`config.mk`:
```
export PLATFORM = ihp-sg13g2
export DESIGN_NAME = vlane_sequencer_flat
export DESIGN_NICKNAME = d
export VERILOG_FILES = /design/src/rtl/vseq_pkg.sv /design/src/rtl/vlane_sequencer_if.sv /design/src/rtl/vlane_sequencer.sv /design/src/flat_wrapper.sv
export SDC_FILE = /design/constraint.sdc
export NUM_CORES = 1
export LEC_CHECK = 0
export BUFFER_PORTS_ARGS = -buffer_cell sg13g2_buf_4
export CORE_MARGIN = 20
export CORE_UTILIZATION = 45
export DETAILED_ROUTE_END_ITERATION = 7
export PLACE_DENSITY = 0.69
export RECOVER_POWER = 100
export SETUP_SLACK_MARGIN = 0.4
export SLEW_MARGIN = 20
export SYNTH_ARGS = -nofsm -noshare
export SYNTH_HDL_FRONTEND = slang
export SYNTH_SLANG_ARGS = --single-unit
export TNS_END_PERCENT = 20
```
`constraint.sdc`:
```
create_clock -name clk -period 1.3 [get_ports clk]
set_input_delay 0.065 -clock clk [delete_from_list [all_inputs] [get_ports clk]]
set_output_delay 0.065 -clock clk [all_outputs]
set_load 0.005 [all_outputs]
```
`src/rtl/vseq_pkg.sv`:
```
// Shared definitions for the vector lane sequencer: default geometry, the
// controller state encoding and the lane-count clamp.
package vseq_pkg;

    localparam int VSEQ_LANES = 5;   // matches the 5-element vector register file
    localparam int VSEQ_W     = 32;  // lane data width

    typedef enum logic [1:0] {
        IDLE  = 2'd0,
        EXEC  = 2'd1,
        WRITE = 2'd2
    } vseq_state_t;

    // Requested lane count saturates at the lane count; 0 stays 0 (no-op write).
    function automatic logic [2:0] clamp_vsize(input logic [2:0] v, input logic [2:0] max_n);
        return (v > max_n) ? max_n : v;
    endfunction

endpackage

```
`src/rtl/vlane_sequencer_if.sv`:
```
// Bundle between the control unit / regfile / shared ALU and the sequencer.
//   start, vsize, wa_in : op request (sampled only while idle)
//   va, vb              : flattened source lanes, lane i at [i*W +: W]
//   alu_a, alu_b, alu_y : shared scalar ALU operands and combinational result
//   vwe, vwa, vsize_out : vector write strobe, destination, lane count
//   wd                  : flattened write data, lanes >= n forced to zero
//   busy, done          : core stall and one-cycle completion pulse
// master = surrounding datapath, slave = sequencer.
interface vlane_sequencer_if
    import vseq_pkg::*;
#(
    parameter int LANES = VSEQ_LANES,
    parameter int W     = VSEQ_W
);
    logic                 start;
    logic [2:0]           vsize;
    logic [3:0]           wa_in;
    logic [LANES*W-1:0]   va;
    logic [LANES*W-1:0]   vb;
    logic [W-1:0]         alu_a;
    logic [W-1:0]         alu_b;
    logic [W-1:0]         alu_y;
    logic                 vwe;
    logic [3:0]           vwa;
    logic [2:0]           vsize_out;
    logic [LANES*W-1:0]   wd;
    logic                 busy;
    logic                 done;

    modport master (
        output start, vsize, wa_in, va, vb, alu_y,
        input  alu_a, alu_b, vwe, vwa, vsize_out, wd, busy, done
    );

    modport slave (
        input  start, vsize, wa_in, va, vb, alu_y,
        output alu_a, alu_b, vwe, vwa, vsize_out, wd, busy, done
    );

endinterface

```
`src/rtl/vlane_sequencer.sv`:
```
// Runs one vector op across 1..LANES lanes through a single shared scalar
// ALU, one lane per cycle, then issues a single vector register write.
// Ports:
//   clk   : system clock, rising edge
//   reset : synchronous, active-high; aborts any op without writing
//   bus   : vlane_sequencer_if slave modport (request, ALU, write, status)
module vlane_sequencer
    import vseq_pkg::*;
#(
    parameter int LANES = VSEQ_LANES,
    parameter int W     = VSEQ_W
) (
    input  logic               clk,
    input  logic               reset,
    vlane_sequencer_if.slave   bus
);

    localparam logic [2:0] MAX_N = 3'(LANES);

    vseq_state_t state, state_nxt;

    logic [2:0]                 idx;
    logic [2:0]                 n_q;
    logic [3:0]                 wa_q;
    logic [LANES-1:0][W-1:0]    a_buf;
    logic [LANES-1:0][W-1:0]    b_buf;
    logic [LANES-1:0][W-1:0]    res;
    logic [LANES-1:0][W-1:0]    wd_l;
    logic [2:0]                 n_req;
    logic                       last_lane;

    assign n_req     = clamp_vsize(bus.vsize, MAX_N);
    assign last_lane = (idx == n_q - 3'd1);

    always_comb begin
        state_nxt = state;
        case (state)
            IDLE:    if (bus.start) state_nxt = (n_req == 3'd0) ? WRITE : EXEC;
            EXEC:    if (last_lane) state_nxt = WRITE;
            WRITE:   state_nxt = IDLE;
            default: state_nxt = IDLE;
        endcase
    end

    always_ff @(posedge clk) begin
        if (reset) begin
            state <= IDLE;
            idx   <= '0;
            n_q   <= '0;
            wa_q  <= '0;
            a_buf <= '0;
            b_buf <= '0;
            res   <= '0;
        end else begin
            state <= state_nxt;
            case (state)
                IDLE: begin
                    // Snapshot operands so regfile writes during EXEC are invisible.
                    if (bus.start) begin
                        a_buf <= bus.va;
                        b_buf <= bus.vb;
                        wa_q  <= bus.wa_in;
                        n_q   <= n_req;
                        idx   <= '0;
                    end
                end
                EXEC: begin
                    res[idx] <= bus.alu_y;
                    if (!last_lane) idx <= idx + 3'd1;
                end
                default: ;
            endcase
        end
    end

    // Status and strobes decode registered state only; start never reaches them.
    assign bus.busy      = (state != IDLE);
    assign bus.done      = (state == WRITE);
    assign bus.vwe       = (state == WRITE) && (n_q != 3'd0);
    assign bus.vwa       = wa_q;
    assign bus.vsize_out = n_q;
    assign bus.alu_a     = (state == EXEC) ? a_buf[idx] : '0;
    assign bus.alu_b     = (state == EXEC) ? b_buf[idx] : '0;

    // Stale results from a longer earlier op are masked off above n.
    for (genvar i = 0; i < LANES; i++) begin : g_wd
        assign wd_l[i] = ((state == WRITE) && (3'(i) < n_q)) ? res[i] : '0;
    end

    assign bus.wd = wd_l;

endmodule

```
`src/flat_wrapper.sv`:
```
// flat-port wrapper written by rule: the top's interface ports become plain ports
module vlane_sequencer_flat import vseq_pkg::*;
#(
    parameter int LANES = VSEQ_LANES,
    parameter int W     = VSEQ_W
)
  (clk, reset, bus_start, bus_vsize, bus_wa_in, bus_va, bus_vb, bus_alu_y, bus_alu_a, bus_alu_b, bus_vwe, bus_vwa, bus_vsize_out, bus_wd, bus_busy, bus_done);
  vlane_sequencer_if #(.LANES(LANES), .W(W)) bus_i ();
  input  logic clk;
  input  logic reset;
  input wire logic [$bits(bus_i.start)-1:0] bus_start;
  input wire logic [$bits(bus_i.vsize)-1:0] bus_vsize;
  input wire logic [$bits(bus_i.wa_in)-1:0] bus_wa_in;
  input wire logic [$bits(bus_i.va)-1:0] bus_va;
  input wire logic [$bits(bus_i.vb)-1:0] bus_vb;
  input wire logic [$bits(bus_i.alu_y)-1:0] bus_alu_y;
  output wire logic [$bits(bus_i.alu_a)-1:0] bus_alu_a;
  output wire logic [$bits(bus_i.alu_b)-1:0] bus_alu_b;
  output wire logic [$bits(bus_i.vwe)-1:0] bus_vwe;
  output wire logic [$bits(bus_i.vwa)-1:0] bus_vwa;
  output wire logic [$bits(bus_i.vsize_out)-1:0] bus_vsize_out;
  output wire logic [$bits(bus_i.wd)-1:0] bus_wd;
  output wire logic [$bits(bus_i.busy)-1:0] bus_busy;
  output wire logic [$bits(bus_i.done)-1:0] bus_done;
  assign bus_i.start = bus_start;
  assign bus_i.vsize = bus_vsize;
  assign bus_i.wa_in = bus_wa_in;
  assign bus_i.va = bus_va;
  assign bus_i.vb = bus_vb;
  assign bus_i.alu_y = bus_alu_y;
  assign bus_alu_a = bus_i.alu_a;
  assign bus_alu_b = bus_i.alu_b;
  assign bus_vwe = bus_i.vwe;
  assign bus_vwa = bus_i.vwa;
  assign bus_vsize_out = bus_i.vsize_out;
  assign bus_wd = bus_i.wd;
  assign bus_busy = bus_i.busy;
  assign bus_done = bus_i.done;
  vlane_sequencer #(.LANES(LANES), .W(W)) u_core (.clk(clk), .reset(reset), .bus(bus_i));
endmodule
```
After elaboration in Yosys (flattened, before gate mapping)

Cells that the tools add are included.

Output and inout bits: 234
Latch bits: 0
Memories kept: 0
Memory bits (read-only): 0
RAM bits: 0
Register bits: 492

$mul: 0
Order comparisons: 8
Shift-type cells: 0
Mux-type cells: 22
Eq/ne operators: 6
Add/sub/neg operators: 2
Divide/modulo/power cells: 0
Reductions and logical operators: 15
Bitwise logic cells: 0

Operators with widths:

| kind                | count |
|---|---|
| $mux 32             | 10 |
| $bmux 32 s3         | 2 |
| $bwmux 160          | 1 |
| $demux 32 s3        | 1 |
| $mux 3              | 3 |
| $logic_and 1x1->1   | 7 |
| $lt 1x3->1 const A  | 2 |
| $lt 2x3->1 const A  | 2 |
| $mux 2              | 3 |
| $pmux 3 s2          | 1 |
| $lt 3x4->1 const B  | 1 |
| $ne 2x2->1 const B  | 2 |
| $pmux 2 s2          | 1 |
| $reduce_and 2->1    | 2 |
| $reduce_bool 2->1   | 2 |
| $add 3x1->3 const B | 1 |
| $eq 3x3->1          | 1 |
| $ge 3x1->1 const B  | 1 |
| $gt 3x3->1 const B  | 1 |
| $logic_not 3->1     | 1 |
| $lt 3x3->1 const A  | 1 |
| $reduce_and 3->1    | 1 |
| $reduce_bool 3->1   | 1 |
| $sub 3x1->3 const B | 1 |
| other kinds (4)     | 4 |

Depth between registers and ports, before layout

Depth in word-level cells: 6
Depth in mapped cells: 10
Gate-level depth less buffers: 5

Least setup slack after synthesis

No wires, ideal clock.

Path kind: register to register
Start point: reg u_core.idx[2]
End point: reg u_core.res[63] (netlist bit)
Cell stages (with the launch flop): 11
Data arrival time: 953 ps
Buffers on the path: 5
Required time: 1174 ps
Slack: 221 ps
Clock period less this slack: 1079 ps
Path through: dfrbpq_1 -> buf_16 -> nor2_1 -> and2_1 -> buf_8 -> and2_1 -> buf_2 -> buf_16 -> buf_8 -> nand2_1 -> a21oi_1

Word-level cells in the longest chain between the ends: 5
Elaborated cells between the ends (all ways): 6

Ends and longest elaborated chain:

| element                                                               | RTL line              | text |
|---|---|---|
| start: declaration                                                    | vlane_sequencer.sv:22 | `logic [2:0] idx;` |
| start signal: assignment                                              | vlane_sequencer.sv:69 | `if (!last_lane) idx <= idx + 3'd1;` |
| $lt 3x4->1 (not written as such) / $ge 3x1->1 (equally long branches) | vlane_sequencer.sv:68 | `res[idx] <= bus.alu_y;` |
| $logic_and 1x1->1 (not written as such)                               | vlane_sequencer.sv:68 |  |
| $mux 32 (not written as such)                                         | vlane_sequencer.sv:68 |  |
| $demux 32 s3 (*)                                                      | vlane_sequencer.sv:68 |  |
| $bwmux 160 (*)                                                        | vlane_sequencer.sv:68 |  |
| end signal: indexed assignment                                        | vlane_sequencer.sv:68 |  |
| end: declaration                                                      | vlane_sequencer.sv:27 | `logic [LANES-1:0][W-1:0] res;` |

Every way passes the cells marked *; elsewhere a longest branch is shown, timed or not.
A chain may end at the register's enable or synchronous reset.

Worst setup path after layout

Start point: reg u_core.idx[0]
End point: out bus_alu_a[23]

Word-level cells in the longest chain between the ends: 3

Ends and longest elaborated chain:

| element                       | RTL line              | text |
|---|---|---|
| $bmux 32 s3                   | vlane_sequencer.sv:82 | `assign bus.alu_a = (state == EXEC) ? a_buf[idx] : '0;` |
| $mux 32 (not written as such) | vlane_sequencer.sv:82 |  |
| $mux 32                       | vlane_sequencer.sv:82 |  |
| end: declaration              | flat_wrapper.sv:17    | `output wire logic [$bits(bus_i.alu_a)-1:0] bus_alu_a;` |

No other way between the ends. The select of a mux whose other input is x is not followed.

==> flow_metrics.py <==
metrics = {
    "timing": {
        "min_period_over_period_pct": 115,
        "rsz0062_at_grt": "yes",
        "max_slew_margin_pct": 88.2,
        "post-route-min-period_ps": 1500,
        "holdWs_ps": 61.8,
        "setup_viol": 266,
        "fin_skew_ps": 7.65,
        "tightest_slew_ps": 295,
        "drv_fanout": 1,
        "hold_viol": 0,
        "fmax_mhz": 668,
        "slew_viol_final": 0,
        "fin_ws_ps": -196,
    },
    "placed_design": {
        "place_congestion": 0.641,
        "port_buffers": 595,
        "place_ws_ps": -156,
        "dpl.hpwl_um": 100000,
        "dpl_cell_area_um2": 57300,
    },
    "route": {
        "metal2Wirelength_um": 68700,
        "vias": 25000,
        "routed-wl-metal4_um": 5190,
        "top_layer_used": "Metal5",
        "wl_per_cell_um": 31.6,
        "drt_wl_total_um": 142000,
        "ant_nets": 0,
        "drt_first_iter_violations": 1638,
        "post_drt_via_cell_ratio": 5.55,
        "drc": 0,
        "metal3WireLength_um": 68100,
        "drt-pass1-iter-count": 6,
    },
    "global_routing": {
        "antenna_found_initial": 0,
        "overflow": 0,
        "grt_pass1_vias": 25600,
        "grt_pass1_wl_um": 201000,
        "track_usage_pct": 14.0,
        "grt_max_degree": 17,
    },
    "finish": {
        "finalInstanceArea_um2": 71200,
        "num_antenna_cells": 0,
        "final_layout_size_suffix_gt1_share_pct": 24.9,
        "nets": 4856,
        "syn_to_final_growth_pct": 61.7,
    },
    "logic_synthesis": {
        "synth_compound_area_share_pct": 13.6,
        "avgSynthCellArea_um2": 15.9,
        "synth_seq_area_share_pct": 54.7,
        "synth_xor_area_share_pct": 0.0330,
        "synth_cells": 2763,
        "yosys.area.top_type": "dfrbpq_1",
        "synth.most_common_cell": "nand2_1",
        "syn_area_um2": 44000,
        "synth.distinct_cells": 31,
        "synth_top_area_share_pct": 54.7,
        "synth_common_cells": "nand2_1, a21oi_1, dfrbpq_1",
        "synth_comb_area_leader": "simple AND/OR/NAND/NOR gates",
        "yosys_warnings": 1,
        "synth_ff_type": "dfrbpq_1",
        "yosys-mux-area-fraction_pct": 1.42,
        "synth.ff_latch_count": 492,
        "synthTopCellsByArea": "dfrbpq_1, nand2_1, a21oi_1",
        "synth-simple-area-share_pct": 22.9,
    },
    "worst_hold_path": {
        "min-delay-start": "reset",
        "hold_class": "in -> reg",
        "holdPathStages": 3,
        "hold-path-endpoint": "u_core.bus.vsize_out[2]",
    },
    "critical_path": {
        "r2r_slack_ps": -170,
        "worstSetupPathType": "reg -> out",
        "critPathCaptureType": "primary output",
        "r2r-end": "u_core.res[25]",
        "r2r-start": "u_core.state[1]",
        "crit_arrival_ps": 1430,
        "reg2reg_depth": 15,
        "cp_max_fo": 8,
        "crit_required_ps": 1240,
        "crit_path_start_kind": "flip-flop",
    },
    "die": {
        "core_region_area_um2": 96900,
        "start_util_pct": 45.5,
        "taps": 0,
        "design.die.area_um2": 124000,
        "num_rows": 82,
        "dieWidth_um": 353,
        "die_h_um": 353,
        "ios": 596,
    },
    "pwr": {
        "total_power_mw": 40.1,
        "powerDensity_nw_per_um2": 563,
        "peakVddDrop_mv": 17.5,
        "leakage_nw": 2370,
    },
    "cts": {
        "cts_sinks": 492,
        "cts_tree": "done",
        "cts_buffers": 79,
        "clk_pin_slew_ps": 20,
        "htree_num_levels": 4,
        "cts.path.max_buffers": 3,
        "cts_root_buf": "buf_16",
        "insertion_delay_ps": 320,
    },
    "status": {
        "outcome": "complete, but fails checks",
        "violations": "fanout limit, setup timing",
    },
    "run": {
        "maxCapViolCount": 0,
    },
}
[kinds of logic (layout without fill, tap and decap cells)]
group,count (synthesis),after routing
other,1,492
buffers and inverters,283,1524
DFF,492,492
and+or+nand+nor,1320,1320
muxes,29,29
AOI/OAI and AO/OA,637,637
xor gates and xnor gates,1,1
[what timing repair did]
action,4_1_cts,5_1_grt
pin swaps,50,125
gates resized for setup,258,295
setup buffers,38,22
hold buffers,361,0
hold endpoints to repair,488,0
endpoints found under the setup margin,721,719
[cell usage in the layout (no fill, tap or decap), types with 16 or more instances in the layout]
| cell type | count |
|---|---|
| and2_2 | 32 |
| dlygate4sd3_1 | 361 |
| nor2_1 | 20 |
| o21ai_1 | 18 |
| and2_1 | 155 |
| dfrbpq_1 | 486 |
| nand3_1 | 58 |
| a22oi_1 | 104 |
| buf_4 | 537 |
| tiehi | 492 |
| buf_2 | 87 |
| buf_1 | 219 |
| a21oi_2 | 49 |
| nand2_2 | 74 |
| nand2_1 | 947 |
| nor2_2 | 16 |
| buf_8 | 180 |
| mux2_1 | 24 |
| buf_16 | 126 |
| a21oi_1 | 463 |
[how the worst max path moves through the flow]
stage / to / cells past startpoint / from / slack (ps)
after detailed placement: u_core.a_buf[129] / 8 / u_core.state[0] / -160
after global routing: bus_alu_a[16] / 10 / u_core.idx[2] / -300
after global placement: bus_alu_b[3] / 8 / u_core.idx[0] / -30
after floorplan: u_core.res[34] / 10 / u_core.idx[2] / 270
after CTS: bus_alu_b[29] / 5 / u_core.state[1] / -190
final: bus_alu_a[23] / 7 / u_core.idx[0] / -200
[report_power, final]
| group | switching (mW) | internal, mW |
|---|---|---|
| Combinational | 2.10 | 2.47 |
| Sequential | 0.320 | 21.5 |
| Clock | 4.67 | 9.06 |
| Total | 7.09 | 33.0 |
[routing by layer]
metal | vias to the layer above | track usage [%]
Metal2 | 11800 | 31.5
Metal1 | 12400 | -
Metal5 | - | 0
Metal3 | 738 | 25.0
Metal4 | 10 | 0.276
[cell type report]
cell class / instances / area [um^2]
clock buffer: 81 / 3670
clock inverter: 1 / 10.9
fill: 3951 / 25600
inverter: 10 / 88.9
multi-input combinational: 1987 / 17400
sequential: 492 / 24100
tie: 492 / 3570
timing repair buffer: 1432 / 22400
[sequential cells by signal, summed over array words and instances, names as in the netlist]
| register | count |
|---|---|
| u_core.a_buf | 160 |
| u_core.b_buf | 160 |
| u_core.res | 160 |
| u_core.bus.vwa | 4 |
| u_core.bus.vsize_out | 3 |
| u_core.idx | 3 |
| u_core.state | 2 |
[worst max-delay path, stage by stage, from the launching register on]
cell and delay, ps:
dfrbpq_2 250, nor2_2 110, and4_2 260, buf_8 120, buf_8 80, a22oi_1 60
nand3_1 110, buf_4 130
[metrics by stage]
step / utilization (%) / TNS [ps] / std cells
2_1_floorplan: - / 0 / 3254
3_3_place_gp: 59.1 / -41.3 / 3989
3_5_place_dp: 59.1 / -3870 / 3992
4_1_cts: 71.2 / -18800 / 4473
5_1_grt: 73.5 / -65470 / 4495
6_report: 73.5 / -31920 / 4495
Power figures use the tool's default switching activity.
